<file path="src/rtl/seg7_pkg.sv">
// Shared constants for the seven-segment scan display: active-low segment
// codes for the hex digits and the "everything off" patterns.
package seg7_pkg;

    // Segment pattern with every segment dark (active-low, {g,f,e,d,c,b,a}).
    localparam logic [6:0] SEG_OFF = 7'h7F;

    // Anode pattern with every digit disabled (active-low).
    localparam logic [7:0] AN_OFF = 8'hFF;

    // Active-low segment codes for nibble values 0..F, bit order {g,f,e,d,c,b,a}.
    localparam logic [6:0] HEX_SEG [16] = '{
        7'h40, 7'h79, 7'h24, 7'h30, 7'h19, 7'h12, 7'h02, 7'h78,
        7'h00, 7'h10, 7'h08, 7'h03, 7'h46, 7'h21, 7'h06, 7'h0E
    };

endpackage

</file>
<file path="src/rtl/seg7_hex_decode.sv">
// Combinational nibble to active-low seven-segment code lookup.
module seg7_hex_decode
    import seg7_pkg::*;
(
    input  logic [3:0] i_nibble,
    output logic [6:0] o_seg
);

    // Straight table lookup; the table lives in the package so the
    // codes are defined in exactly one place.
    always_comb begin
        o_seg = HEX_SEG[i_nibble];
    end

endmodule

</file>
<file path="src/rtl/seg7_scan_display.sv">
// Eight-digit multiplexed seven-segment driver for a common-anode display.
// The displayed word is snapshotted only at frame boundaries so a scan never
// shows a mix of old and new digits. Supports leading-zero blanking and a
// live per-digit decimal-point mask.
module seg7_scan_display
    import seg7_pkg::*;
#(
    parameter int CLK_DIV = 100000
) (
    input  logic        clk,
    input  logic        rst,
    input  logic [31:0] data_in,
    input  logic        load,
    input  logic        blank_en,
    input  logic [7:0]  dp_mask,
    output logic [7:0]  an,
    output logic [6:0]  seg,
    output logic        dp,
    output logic        frame_done
);

    localparam int               DIV_W    = (CLK_DIV > 1) ? $clog2(CLK_DIV) : 1;
    localparam logic [DIV_W-1:0] DIV_LAST = DIV_W'(CLK_DIV - 1);

    // True when nibbles n..7 of v are all zero (digit n is a leading zero).
    function automatic logic upper_nibbles_zero(input logic [31:0] v, input logic [2:0] n);
        logic [31:0] shifted;
        shifted = v >> {n, 2'b00};
        return (shifted == 32'd0);
    endfunction

    logic [DIV_W-1:0] r_div_cnt;
    logic [2:0]       r_idx;
    logic [31:0]      r_snap;
    logic [31:0]      r_shadow;
    logic             r_pending;
    logic [7:0]       r_an;
    logic [6:0]       r_seg;
    logic             r_dp;
    logic             r_frame_done;

    logic             w_tick;
    logic             w_boundary;
    logic [2:0]       w_next_idx;
    logic [31:0]      w_snap_next;
    logic [3:0]       w_nibble;
    logic [6:0]       w_seg_code;
    logic             w_blank;

    assign w_tick     = (r_div_cnt == DIV_LAST);
    assign w_boundary = w_tick && (r_idx == 3'd7);
    assign w_next_idx = r_idx + 3'd1;

    // Snapshot value as it will be after this cycle; the output stage decodes
    // this so a boundary tick shows the freshly captured word immediately.
    always_comb begin
        w_snap_next = r_snap;
        if (w_boundary) begin
            if (load) begin
                w_snap_next = data_in;
            end else if (r_pending) begin
                w_snap_next = r_shadow;
            end
        end
    end

    // Select the nibble for the digit about to be shown and decide blanking.
    always_comb begin
        w_nibble = w_snap_next[{w_next_idx, 2'b00} +: 4];
        w_blank  = blank_en && (w_next_idx != 3'd0)
                   && upper_nibbles_zero(w_snap_next, w_next_idx);
    end

    seg7_hex_decode u_hex_decode (
        .i_nibble (w_nibble),
        .o_seg    (w_seg_code)
    );

    // Slot divider and digit index; idx starts at 7 so the first tick is a frame boundary.
    always_ff @(posedge clk) begin
        if (rst) begin
            r_div_cnt <= '0;
            r_idx     <= 3'd7;
        end else if (w_tick) begin
            r_div_cnt <= '0;
            r_idx     <= w_next_idx;
        end else begin
            r_div_cnt <= r_div_cnt + 1'b1;
        end
    end

    // Shadow capture between boundaries and snapshot transfer at the boundary.
    always_ff @(posedge clk) begin
        if (rst) begin
            r_shadow  <= '0;
            r_snap    <= '0;
            r_pending <= 1'b0;
        end else begin
            r_snap <= w_snap_next;
            if (load) begin
                r_shadow <= data_in;
            end
            if (w_boundary) begin
                r_pending <= 1'b0;
            end else if (load) begin
                r_pending <= 1'b1;
            end
        end
    end

    // Registered display outputs, refreshed on every tick for the new digit.
    always_ff @(posedge clk) begin
        if (rst) begin
            r_an         <= AN_OFF;
            r_seg        <= SEG_OFF;
            r_dp         <= 1'b1;
            r_frame_done <= 1'b0;
        end else begin
            r_frame_done <= w_boundary;
            if (w_tick) begin
                if (w_blank) begin
                    r_an  <= AN_OFF;
                    r_seg <= SEG_OFF;
                    r_dp  <= 1'b1;
                end else begin
                    r_an  <= ~(8'd1 << w_next_idx);
                    r_seg <= w_seg_code;
                    r_dp  <= ~dp_mask[w_next_idx];
                end
            end
        end
    end

    assign an         = r_an;
    assign seg        = r_seg;
    assign dp         = r_dp;
    assign frame_done = r_frame_done;

endmodule

</file>
<file path="config.mk">
export PLATFORM = ihp-sg13g2
export DESIGN_NAME = seg7_scan_display
export DESIGN_NICKNAME = d
export VERILOG_FILES = /design/src/rtl/seg7_pkg.sv /design/src/rtl/seg7_hex_decode.sv /design/src/rtl/seg7_scan_display.sv
export SDC_FILE = /design/constraint.sdc
export NUM_CORES = 1
export LEC_CHECK = 0
export ABC_AREA = 1
export BUFFER_PORTS_ARGS = -buffer_cell sg13g2_buf_2
export CORE_MARGIN = 20
export CORE_UTILIZATION = 55
export CTS_CLUSTER_SIZE = 5
export DETAILED_ROUTE_END_ITERATION = 12
export PLACE_DENSITY = 0.85
export SLEW_MARGIN = 20
export SYNTH_ARGS = -nofsm -noshare
export SYNTH_HDL_FRONTEND = slang
export SYNTH_SLANG_ARGS = --single-unit
</file>
<file path="constraint.sdc">
create_clock -name clk -period 3.95 [get_ports clk]
set_clock_uncertainty 0.15 [all_clocks]
set_input_delay 0.395 -clock clk [delete_from_list [all_inputs] [get_ports clk]]
set_output_delay 0.395 -clock clk [all_outputs]
set_load 0.01 [all_outputs]
</file>
# Yosys cells after proc, flatten, opt, wreduce, memory -nomap -nowiden

Memories as Yosys holds them, arrays and structs flattened.
Cells that the tools add are included.

Divide/modulo/power cells: 0
Reductions and logical operators: 7
$mul: 0
Muxes and demuxes: 10
$lt $le $gt $ge: 2
Shifts and indexed selects: 3
Equality and inequality tests: 2
$add $sub $neg: 2
Bitwise gates (word level): 3

Operators with widths:

| kind                    | count |
|---|---|
| $mux W32                | 3 |
| $logic_not A32 Y1       | 1 |
| $shiftx A32 B6 Y4       | 1 |
| $shr A32 B5 Y32         | 1 |
| $mux W7                 | 3 |
| $add A17 B1 Y17 const B | 1 |
| $eq A17 B17 Y1 const B  | 1 |
| $mux W8                 | 1 |
| $not A8 Y8              | 1 |
| $shl A1 B3 Y8 const A   | 1 |
| $ge A5 B5 Y1 const B    | 1 |
| $not A4 Y5              | 1 |
| $lt A3 B4 Y1 const B    | 1 |
| $reduce_or A2 Y1        | 2 |
| $add A3 B1 Y3 const B   | 1 |
| $bmux W1 S3             | 1 |
| $eq A3 B3 Y1 const B    | 1 |
| $logic_and A1 B1 Y1     | 3 |
| $reduce_bool A3 Y1      | 1 |
| $mux W1                 | 2 |
| $not A1 Y1              | 1 |

Memory bits (writable): 0
Memories: 1
Logic and storage cells: 39
Bits in read-only memories: 112
Latch bits: 0
Bits in registers: 102
Input port bits: 44

Memory list:

| memory          | depth | bits a word | rd ports | clocked after Yosys merged registers in | write ports | line                  | RTL |
|---|---|---|---|---|---|---|---|
| (no name shown) | 16    | 7           | 1        | 0                                       | 0           | seg7_hex_decode.sv:12 | `o_seg = HEX_SEG[i_nibble];` |

# Depth between registers and ports, before layout

Gate-level depths: netlist of run 1.

Depth after elaboration: 9
Mapped depth: 22

# Cells and area by module

Synthesis of run 1 repeated with hierarchy kept, for this count alone.

Cell total of the unflattened synthesis: 769
Area total of the unflattened synthesis: 10584.6 um^2

By module, submodules not included:

| module            | area each (um^2) | cells each | times used | sequential area each (um^2) |
|---|---|---|---|---|
| seg7_scan_display | 10268.9          | 732        | 1          | 4996.9 |
| seg7_hex_decode   | 315.7            | 37         | 1          | 0.0 |

# Least setup slack after synthesis of run 1

Ideal clock, no wire load.

Kind: input -> register
Start: in load
End: reg r_an[5] (netlist: an[5])
Stages on the path: 17
Slack: 1.982 ns
Data arrival time: 1.698 ns
Buffers on the path: 2
Path through: nor2_1 > inv_1 > nand4_1 > buf_4 > buf_4 > nor2_1 > a21oi_1 > nor2_1 > nor3_1 > nand2_1 > nand2_2 > nand3_1 > nor2_1 > nand2_2 > nand2_2 > nor2_1 > nor2b_1

Word-level cells in the longest chain between the ends: 6

Ends and longest elaborated chain:

| item                 | line                     | RTL |
|---|---|---|
| start, declared      | seg7_scan_display.sv:13  | `input logic load,` |
| $mux W32             | seg7_scan_display.sv:59  | `if (load) begin` |
| $mux W32             | seg7_scan_display.sv:58  | `if (w_boundary) begin` |
| $shr A32 B5 Y32      | seg7_scan_display.sv:28  | `shifted = v >> {n, 2'b00};` |
| $logic_not A32 Y1    | seg7_scan_display.sv:29  | `return (shifted == 32'd0);` |
| $logic_and A1 B1 Y1  | seg7_scan_display.sv:71  | `&& upper_nibbles_zero(w_snap_next, w_next_idx);` |
| $mux W8              | seg7_scan_display.sv:121 | `if (w_blank) begin` |
| end signal, assigned | seg7_scan_display.sv:126 | `r_an <= ~(8'd1 << w_next_idx);` |
| end, declared        | seg7_scan_display.sv:37  | `logic [7:0] r_an;` |

No other way between the ends.
A chain may end at the register's enable or synchronous reset.

# Worst setup path after layout of run 1

Start: reg r_div_cnt[10]
End: reg r_seg[1] (netlist: seg[1])

Word-level cells in the longest chain between the ends: 9
Elaborated cells on any way between the ends: 12

Ends and longest elaborated chain:

| item                                       | line                     | RTL |
|---|---|---|
| start, declared                            | seg7_scan_display.sv:32  | `logic [DIV_W-1:0] r_div_cnt;` |
| start signal, assigned                     | seg7_scan_display.sv:88  | `r_div_cnt <= r_div_cnt + 1'b1;` |
| $eq A17 B17 Y1 *                           | seg7_scan_display.sv:50  | `assign w_tick = (r_div_cnt == DIV_LAST);` |
| $logic_and A1 B1 Y1                        | seg7_scan_display.sv:51  | `assign w_boundary = w_tick && (r_idx == 3'd7);` |
| $mux W32                                   | seg7_scan_display.sv:58  |  |
| $shiftx A32 B6 Y4                          | seg7_scan_display.sv:69  | `w_nibble = w_snap_next[{w_next_idx, 2'b00} +: 4];` |
| $not A4 Y5 (implied by the code)           | seg7_hex_decode.sv:12    |  |
| $mem_v2 Z16 W7                             | -                        |  |
| $mux W7 (implied by the code) (2 in a row) | seg7_hex_decode.sv:12    |  |
| $mux W7                                    | seg7_scan_display.sv:121 |  |
| end signal, assigned                       | seg7_scan_display.sv:127 | `r_seg <= w_seg_code;` |
| end, declared                              | seg7_scan_display.sv:38  | `logic [6:0] r_seg;` |

Mark *: on every way between the ends. The rest lies on a longest branch, timed or not. The select of a mux whose other input is x is not followed.

==> flow_summary.ini, run 1 <==
[status]
status = finished, violations left
violations = fanout limit

[drt]
dr.pass1.iters = 4
postRouteAntennaNets = 0
vias = 5351
drcViolationCount = 0
routed_wl_mm = 19.93
viasPerCell = 5.400
wl_per_cell_um = 20.11
drt_iter0_drc = 258

[placed_design]
gp_congestion = 0.4863
port_buffers = 60
dp_hpwl_mm = 15.88

[setup_path]
critPathArrivalTime_ps = 2550
rr_worst_depth = 18
endpoint = seg[1]
rr_startpoint = r_div_cnt[10]
path_class = flop to flop
cp_max_fo = 8
startpoint = r_div_cnt[10]
cp-end-kind = flop
r2r_slack_ps = 1420
worstPathCellList = inv_1 > nor2_2 > inv_1 > nor3_1 > nand4_1 > buf_1 > nand2_1 > nand3_1 > nand3_1 > nand3_1 > nand2_2 > buf_1 > nand2_1 > nor2_1 > nand2_1 > nor2_2 > nor3_1 > nor2_1
slowest_delay_ps = 360
cp-start-kind = flop
slowest_stage = nand4_1
timing.rr.end = seg[1]
cp_data_required_time_ps = 3970

[global_route]
grt.overflow.total = 0
grt_max_degree = 17
grt_pass1_vias = 5420
grt_util_all_layers = 0.08729
grt_pass1_wl_mm = 32.60
antenna_found_initial = 0

[yosys]
netlist_top_cells_area = dfrbpq_1 (47%), nand2_1 (12%), nor2_1 (9.0%)
synth_top_cell_area_share = 0.4652
synth-seq-cells = 102
synth_top_area_cell = dfrbpq_1
syn-cell-area_um2 = 10740
synth_warnings = 1
synth.distinct_cells = 27
ys_seq_area_frac = 0.4652
syn_avg_cell_area_um2 = 13.51
syn_inst = 795

[sta]
drv_fanout = 1
holdWs_ps = 136.4
rsz0062_at_grt = false
setup_viol = 0
worstMarginPinSlew_ps = 349.2
fin_crit_sh = 0.6399
fmax_mhz = 395.7
slew_violations = 0
slew_headroom = 0.8607
setup_tns_ps = 0
report.final.hold_viol_count = 0
period_minus_slack_ps = 2527

[clock_tree]
post-cts-setup-buffers = 0
clk_pin_slew_ps = 30
cts.sinks = 102
cts_tree = built
cts-htree-levels = 4
clk_latency_ps = 300
ctsHoldBuffers = 0
clockRootBuffer = buf_8
max-clock-path-buffers = 2
ctsResizeCount = 0
cts_buffers = 17

[power]
clkPwrFrac = 0.384
p_seq_frac = 0.581
irDropWorstVdd_mv = 9.058
swShare = 0.1531
power.internal_mw = 2.037
switchingPower_mw = 0.3684
pwr-share-comb = 0.035
power_density_nw_per_um2 = 189.0
power.leakage_nw = 455.1

[floorplanning]
die_h_um = 179.8
die_area_um2 = 32310
start_util = 0.5670
die_w_um = 179.8
fp-row-count = 36
taps = 0
core_um2 = 18940
num_io_pins = 61

[run]
max_cap_viol_count = 0

[cells_and_area]
area_growth_pct = 18.50
drive_gt1_frac = 0.1221
n_antenna_cell = 0
nets = 1027

[hold_path]
hold_path.class = flop to flop
==> power by group through the flow <==
stage / combinational, mW / sequential, mW / clock (mW)
3_5_place_dp: 0.0823 / 1.41 / 0
4_1_cts: 0.0828 / 1.40 / 0.938
5_1_grt: 0.0957 / 1.40 / 0.972
3_3_place_gp: 0.0812 / 1.41 / 0
2_1_floorplan: 0.0544 / 1.41 / 0
6_report: 0.0841 / 1.40 / 0.924
==> how the worst min path moves through the flow <==
stage	from	endpoint	slack (ps)	depth (start not counted)
floorplan	r_div_cnt[0]	r_div_cnt[0]	110	1
global placement	r_div_cnt[0]	r_div_cnt[0]	120	1
detailed placement	r_div_cnt[0]	r_div_cnt[0]	140	1
CTS	rst	r_snap[23]	120	2
global route	rst	r_snap[23]	130	2
finish	r_div_cnt[0]	r_div_cnt[0]	140	1
==> per-stage QoR <==
step / power, mW / worst slack, ps / utilization / cells / cell area [µm²]
after floorplan: 1.463 / 1982 / - / 896 / 11470
after global placement: 1.490 / 1391 / 0.6295 / 964 / 11920
after detailed placement: 1.492 / 1316 / 0.6295 / 964 / 11920
after CTS: 2.418 / 1419 / 0.6719 / 991 / 12730
after global routing: 2.466 / 1083 / 0.6719 / 991 / 12730
final: 2.406 / 1423 / 0.6719 / 991 / 12730
==> metal layers <==
metal,vias to the layer above,wire length (µm),GRT usage
Metal3,135,7704,0.1245
Metal1,2905,-,-
Metal5,-,7,0
Metal4,2,703,0
Metal2,2309,11520,0.2377
==> flip-flops by register name (all words and copies together), names as in the netlist <==
register / cells
r_div_cnt: 17
dp: 1
seg: 7
an: 8
r_snap: 32
frame_done: 1
r_pending: 1
r_shadow: 32
r_idx: 3
==> layout by cell type, fill, tap and decap left out, types with 2 or more instances in the layout <==
master	instances
nor2_1	133
buf_16	16
nand3b_1	3
and2_1	7
nand2b_2	2
a21oi_1	56
dfrbpq_1	102
nand2_2	19
o21ai_1	16
inv_1	72
nor2_2	14
nor2b_2	2
buf_1	41
nand2_1	174
nand3_1	69
nand4_1	2
tiehi	102
inv_2	4
nor2b_1	20
a22oi_1	19
buf_2	60
nor3_1	27
nor3_2	3
nand2b_1	25
==> cell usage after synthesis, drive strengths merged <==
cell type	count
nand2	193
nand2b	27
a21oi	56
nand3	69
and2	7
nand4	2
a22oi	19
inv	66
tiehi	1
nor3	30
and3	1
nor2b	22
nor2	147
o21ai	16
nand3b	3
buf	33
a21o	1
dfrbpq	102
==> layout make-up <==
type	count	area (µm²)
clock buffers	17	749.3
clock inverters	10	54.43
fillers	967	6214
inverters	66	366.5
multi-input cells	593	4979
flip-flops and latches	102	4997
tie cells	102	740.3
repair buffers	101	841.9
==> critical path, delay by kind of cell (launching register included) <==
family | cells | cell delay, ps
and+or+nand+nor | 14 | 1530
buffers and inverters | 4 | 500
DFF | 1 | 210
==> kinds of logic (layout without fill, tap and decap cells) <==
| logic type | count (synthesis) | count (layout) | synth area share |
|---|---|---|---|
| AOI/OAI and AO/OA | 92 | 92 | 0.08119 |
| DFF | 102 | 102 | 0.4652 |
| other | 1 | 102 | 0.0006757 |
| and+or+nand+nor | 501 | 501 | 0.3823 |
| buffers and inverters | 99 | 194 | 0.07061 |
Power figures use the tool's default switching activity.
==> run 2: changes to the inputs <==
CORE_UTILIZATION = 54   (was 55)
PLACE_DENSITY = 0.86   (was 0.85)
clock period = 2.1 ns   (was 3.95 ns; I/O delays follow)
==> run 2 against run 1 <==
Effect of this change:
- the run ends with fanout limit, setup timing unresolved
- cell count is 8.7% higher
- die area is 1.4% higher
- critical path depth is 2 higher
- core utilization is 5.4 points higher
- global-route usage is 0.71 points higher
- sequential power is 88% higher
- hold slack worse by 110 ps
- largest cell class is now multi-input combinational cells
==> flow_summary.ini, run 2 (synthesized netlist as in run 1, its figures left out) <==
[placed_design]
dp_hpwl_mm = 16.58
port_buffers = 60
gp_congestion = 0.5222

[global_route]
grt_util_all_layers = 0.09442
grt.overflow.total = 0
grt_pass1_wl_mm = 36.08
grt_pass1_vias = 5650
grt_max_degree = 17
antenna_found_initial = 0

[drt]
vias = 5856
dr.pass1.iters = 5
viasPerCell = 5.437
routedLengthmetal2_mm = 12.46
drt_iter0_drc = 380
wl_metal4_mm = 1.499
routed_wl_mm = 22.54
drcViolationCount = 0
wl_per_cell_um = 20.93
wl_metal3_mm = 8.585
postRouteAntennaNets = 0

[clock_tree]
cts-htree-levels = 4
cts_buffers = 17
clk_latency_ps = 300
clockRootBuffer = buf_8
max-clock-path-buffers = 2
cts_tree = built
clk_pin_slew_ps = 30
cts.sinks = 102

[sta]
worstMarginPinSlew_ps = 192.8
setup_ws_ps = -95.88
fin_crit_sh = 1.046
slew_headroom = 0.9231
rsz0062_at_grt = true
slew_violations = 0
drv_fanout = 1
report.final.hold_viol_count = 0
fmax_mhz = 455.4
setup_viol = 11
period_minus_slack_ps = 2196
holdWs_ps = 22.66

[setup_path]
startpoint = r_div_cnt[10]
slowest_stage = dfrbpq_2
cp-start-kind = flop
cp_data_required_time_ps = 2130
rr_startpoint = r_div_cnt[10]
cpMostUsedCell = nor2_2
cp_max_fo = 6
worstPathCellList = inv_2 > nor2_2 > nand3b_1 > nor2_2 > nand2_2 > nor2_2 > buf_2 > buf_8 > nand2_2 > nand3_1 > nand3_1 > nand3_1 > nand2_2 > buf_1 > nor2_2 > nor2_2 > nor2_2 > nand2_2 > nor2b_2 > nor2_2
cp-end-kind = flop
path_class = flop to flop
slowest_delay_ps = 190
critPathArrivalTime_ps = 2230

[floorplanning]
taps = 0
start_util = 0.5612
core_um2 = 19140
die_w_um = 181.0
num_io_pins = 61
die_h_um = 181.0
fp-row-count = 36
die_area_um2 = 32770

[cells_and_area]
final_cell_mix = nand2_1 (152), nor2_1 (114), tiehi (102), dfrbpq_1 (95), buf_1 (90)
multiInputGateArea_um2 = 5187
n_antenna_cell = 0
reg_top3 = r_shadow x32, r_snap x32, r_div_cnt x17
regArea_um2 = 5010
drive_gt1_frac = 0.1894
layout_commonest_cell = nand2_1
nets = 1113
area_growth_pct = 29.32
fillers = 875

[hold_path]
worstHoldStart = data_in[26]
hold_path.class = primary input to flop

[status]
violations = fanout limit, setup timing
status = finished, violations left

[run]
max_cap_viol_count = 0

[power]
power_density_nw_per_um2 = 328.2
irDropWorstVdd_mv = 12.12
power_mw = 4.560
power.leakage_nw = 419.5
-- run 2: cell count changes in the layout (fill, tap and decap cells not counted), sizes merged --
cell         delta
buf            +72
dlygate4sd3    +14
-- run 2: cell type report --
cell class / count / share of cell area
tie: 102 / 0.05329
sequential: 102 / 0.3606
clock buffer: 17 / 0.05394
clock inverter: 10 / 0.003919
timing repair buffer: 187 / 0.1283
multi-input combinational: 593 / 0.3734
inverter: 66 / 0.02652
-- run 2: per-layer routing --
metal   global-route usage  vias to the layer above  part of all wire
Metal2              0.2636                     2533              0.55
Metal5                   0                        -                 0
Metal3              0.1259                      236              0.38
Metal4            0.005332                        0             0.067
Metal1                   -                     3087                 -
-- run 2: final timing paths --
kind                       end  slack (ps)  depth (start not counted)
setup / recovery        seg[5]        -100                         20
hold / removal    r_shadow[26]          20                          3
setup reg to reg        seg[5]        -100                         20
hold reg to reg   r_div_cnt[0]         120                          1
-- run 2: per-stage QoR --
step | area [µm²] | util | TNS (ps) | instances | worst slack [ps]
floorplan | 11470 | - | 0 | 896 | 282.9
global placement | 12300 | 0.6429 | 0 | 1001 | 2.640
detailed placement | 12300 | 0.6429 | -252.9 | 1001 | -58.94
CTS | 13640 | 0.7129 | -7.238 | 1067 | -7.238
global route | 13890 | 0.7258 | -3136 | 1077 | -258.3
finish | 13890 | 0.7258 | -491.0 | 1077 | -95.88
-- run 2: repair_timing --
action | in CTS | in global routing
setup buffers | 25 | 16
endpoints found under the setup margin | 14 | 19
pin swaps | 18 | 33
gates resized for setup | 23 | 47
hold buffers | 14 | 0
endpoints found under the hold margin | 14 | 0
-- run 2: worst max-delay path, delay by kind of cell (launching register included) --
family                 cells  cell delay [ps]
buffers and inverters      4              330
AND/OR/NAND/NOR           16             1410
flip-flops                 1              190
-- run 2: report_power, final --
part	total (mW)	switching, mW	internal [mW]
clock network	1.74	0.585	1.15
registers	2.63	0.00830	2.62
logic	0.191	0.111	0.0796
==> run 3: changes to the inputs <==
ABC_AREA = not set   (was 1)
PLACE_DENSITY = 0.84   (was 0.86)
==> run 3 against run 2 <==
Effect of this change:
- the flow still finishes with violations (fanout limit, setup timing)
- die area rose by 0.63%
- wire length increased by 12%
- register-to-register slack got worse by 30 ps
==> flow_summary.ini, run 3 <==
[status]
status = finished, violations left
violations = fanout limit, setup timing

[yosys]
synth-seq-cells = 102
netlist_top_cells_area = dfrbpq_1 (46%), nor2_1 (5.5%), mux2_1 (5.4%)
ys.flop_type = dfrbpq_1
synth_commonest_cells = dfrbpq_1 (102), nor2_1 (82), nand2_1 (72), a21oi_1 (63), o21ai_1 (46)
syn_avg_cell_area_um2 = 15.51
synth_top_area_cell = dfrbpq_1
ys_seq_area_frac = 0.4615
syn_inst = 698
synth_warnings = 1
synth_top_cell_area_share = 0.4615
syn-cell-area_um2 = 10830
synth.distinct_cells = 39
yosysMostFrequentCell = dfrbpq_1

[power]
p_seq_frac = 0.572
switchingPower_mw = 0.7220
swShare = 0.1567
clkPwrFrac = 0.378
pwr-share-comb = 0.050
power_mw = 4.607
irDropWorstVdd_mv = 11.29
power_density_nw_per_um2 = 321.8
power.internal_mw = 3.884
power.leakage_nw = 411.2

[floorplanning]
fp-row-count = 36
num_io_pins = 61
core_um2 = 19200
taps = 0
die_w_um = 181.6
start_util = 0.5639
die_h_um = 181.6
die_area_um2 = 32980

[setup_path]
r2r_slack_ps = -130
critPathArrivalTime_ps = 2260
rr_worst_depth = 15
cp-start-kind = flop
cp_data_required_time_ps = 2130
cp-end-kind = flop
path_class = flop to flop
cp_max_fo = 8
timing.rr.end = seg[3]
rr_startpoint = r_div_cnt[10]

[clock_tree]
clk_pin_slew_ps = 30
max-clock-path-buffers = 2
cts-htree-levels = 4
clk_latency_ps = 300
cts.sinks = 102
cts_buffers = 17
clockRootBuffer = buf_8
cts_tree = built

[placed_design]
placed_cells = 949
dp_hpwl_mm = 19.01
port_buffers = 60
gp_congestion = 0.5257
place_area_um2 = 12840

[cells_and_area]
layout_commonest_cell = buf_1
reg_top3 = r_shadow x32, r_snap x32, r_div_cnt x17
fin_cells = 1022
drive_gt1_frac = 0.1468
area_growth_pct = 32.19
nets = 1058
final_cell_mix = buf_1 (135), tiehi (102), dfrbpq_1 (99), buf_2 (82), nor2_1 (79)
design_area_um2 = 14310
n_antenna_cell = 0

[sta]
fmax_mhz = 448.5
holdWs_ps = 56.90
slew_headroom = 0.8993
setup_viol = 15
rsz0062_at_grt = true
fin_crit_sh = 1.062
setup_ws_ps = -129.8
report.final.hold_viol_count = 0
worstMarginPinSlew_ps = 252.5
slew_violations = 0
period_minus_slack_ps = 2230
drv_fanout = 1

[hold_path]
worstHoldStart = data_in[1]
hold_path.class = primary input to flop
holdPathStages = 3
hold_end = r_shadow[1]

[global_route]
grt_pass1_wl_mm = 39.05
grt_pass1_vias = 6000
grt_max_degree = 17
grt_util_all_layers = 0.1014
antenna_found_initial = 0
grt.overflow.total = 0

[drt]
drt_iter0_drc = 543
dr.pass1.iters = 5
wl_metal3_mm = 9.922
routedLengthmetal2_mm = 13.17
viasPerCell = 6.049
drcViolationCount = 0
routed_wl_mm = 25.27
wl_per_cell_um = 24.73
postRouteAntennaNets = 0
vias = 6182
wl_metal4_mm = 2.088

[run]
max_cap_viol_count = 0
## run 3: cell types whose count changed after synthesis, moves of 11 or more
| cell | before | now |
|---|---|---|
| o21ai_1 | 16 | 46 |
| buf_1 | 18 | 39 |
| nand2_2 | 19 | 2 |
| xnor2_1 | 0 | 11 |
| nand3_1 | 69 | 20 |
| or2_1 | 0 | 17 |
| nor2b_1 | 20 | 6 |
| inv_1 | 62 | 16 |
| nor2_1 | 133 | 82 |
| nor2_2 | 14 | 1 |
| and2_1 | 7 | 32 |
| nand2_1 | 174 | 72 |
| mux2_1 | 0 | 32 |
## run 3: worst max-delay path by stage
stage | cells past startpoint | startpoint | slack (ps) | end
after floorplan | 15 | r_idx[1] | -120 | seg[6]
after global placement | 14 | r_div_cnt[10] | -80 | an[4]
after detailed placement | 12 | r_div_cnt[10] | -120 | seg[4]
after CTS | 13 | r_div_cnt[1] | -20 | an[3]
after global routing | 15 | r_div_cnt[10] | -250 | seg[5]
final | 15 | r_div_cnt[10] | -130 | seg[3]
## run 3: cell type report
| cell class | count | area, µm² |
|---|---|---|
| multi-input combinational | 528 | 5376 |
| sequential | 102 | 5002 |
| fill | 809 | 4890 |
| timing repair buffer | 246 | 2297 |
| clock buffer | 17 | 749.3 |
| tie | 102 | 740.3 |
| inverter | 17 | 94.35 |
| clock inverter | 10 | 54.43 |
## run 3: routing by layer
metal / share of wire / track usage
Metal2: 0.52 / 0.2702
Metal3: 0.39 / 0.1453
Metal4: 0.083 / 0.005541
Metal5: 0.0036 / 0
## run 3: logic make-up after synthesis
kind of cell    synth area share
xor+xnor                 0.02547
other cells            0.0006703
compound gates            0.1355
simple gates              0.2606
mux                      0.06435
flops                     0.4615
buf+inv                  0.05195
## run 3: what timing repair did
action / 4_1_cts / 5_1_grt
endpoints found under the hold margin: 16 / 0
pin swaps: 14 / 20
gates resized for setup: 16 / 17
setup endpoints to repair: 16 / 17
hold buffers: 17 / 0
setup buffers: 12 / 18
## run 3: per-stage QoR
step | setup TNS [ps] | worst slack [ps] | util
2_1_floorplan | -1043 | -119.3 | -
3_3_place_gp | -513.5 | -75.37 | 0.6687
3_5_place_dp | -1476 | -119.4 | 0.6687
4_1_cts | -132.4 | -20.89 | 0.7349
5_1_grt | -3323 | -247.4 | 0.7454
6_report | -1578 | -129.8 | 0.7454
## run 3: power by group through the flow
stage          clock network, mW  logic, mW  registers (mW)
6_report                    1.74      0.232            2.63
5_1_grt                     1.83      0.255            2.64
2_1_floorplan                  0      0.122            2.65
3_3_place_gp                   0      0.193            2.65
4_1_cts                     1.76      0.223            2.63
3_5_place_dp                   0      0.200            2.66
## run 3: worst max-delay path: stages (launching register included)
cell	delay (ps)
dfrbpq_1	190
nor2b_2	130
nand4_1	110
buf_2	110
nor3_2	120
buf_8	120
buf_16	80
mux2_2	110
buf_2	90
mux2_1	110
a22oi_1	60
or4_1	210
o21ai_1	180
a21oi_2	150
buf_8	120
a21oi_2	70
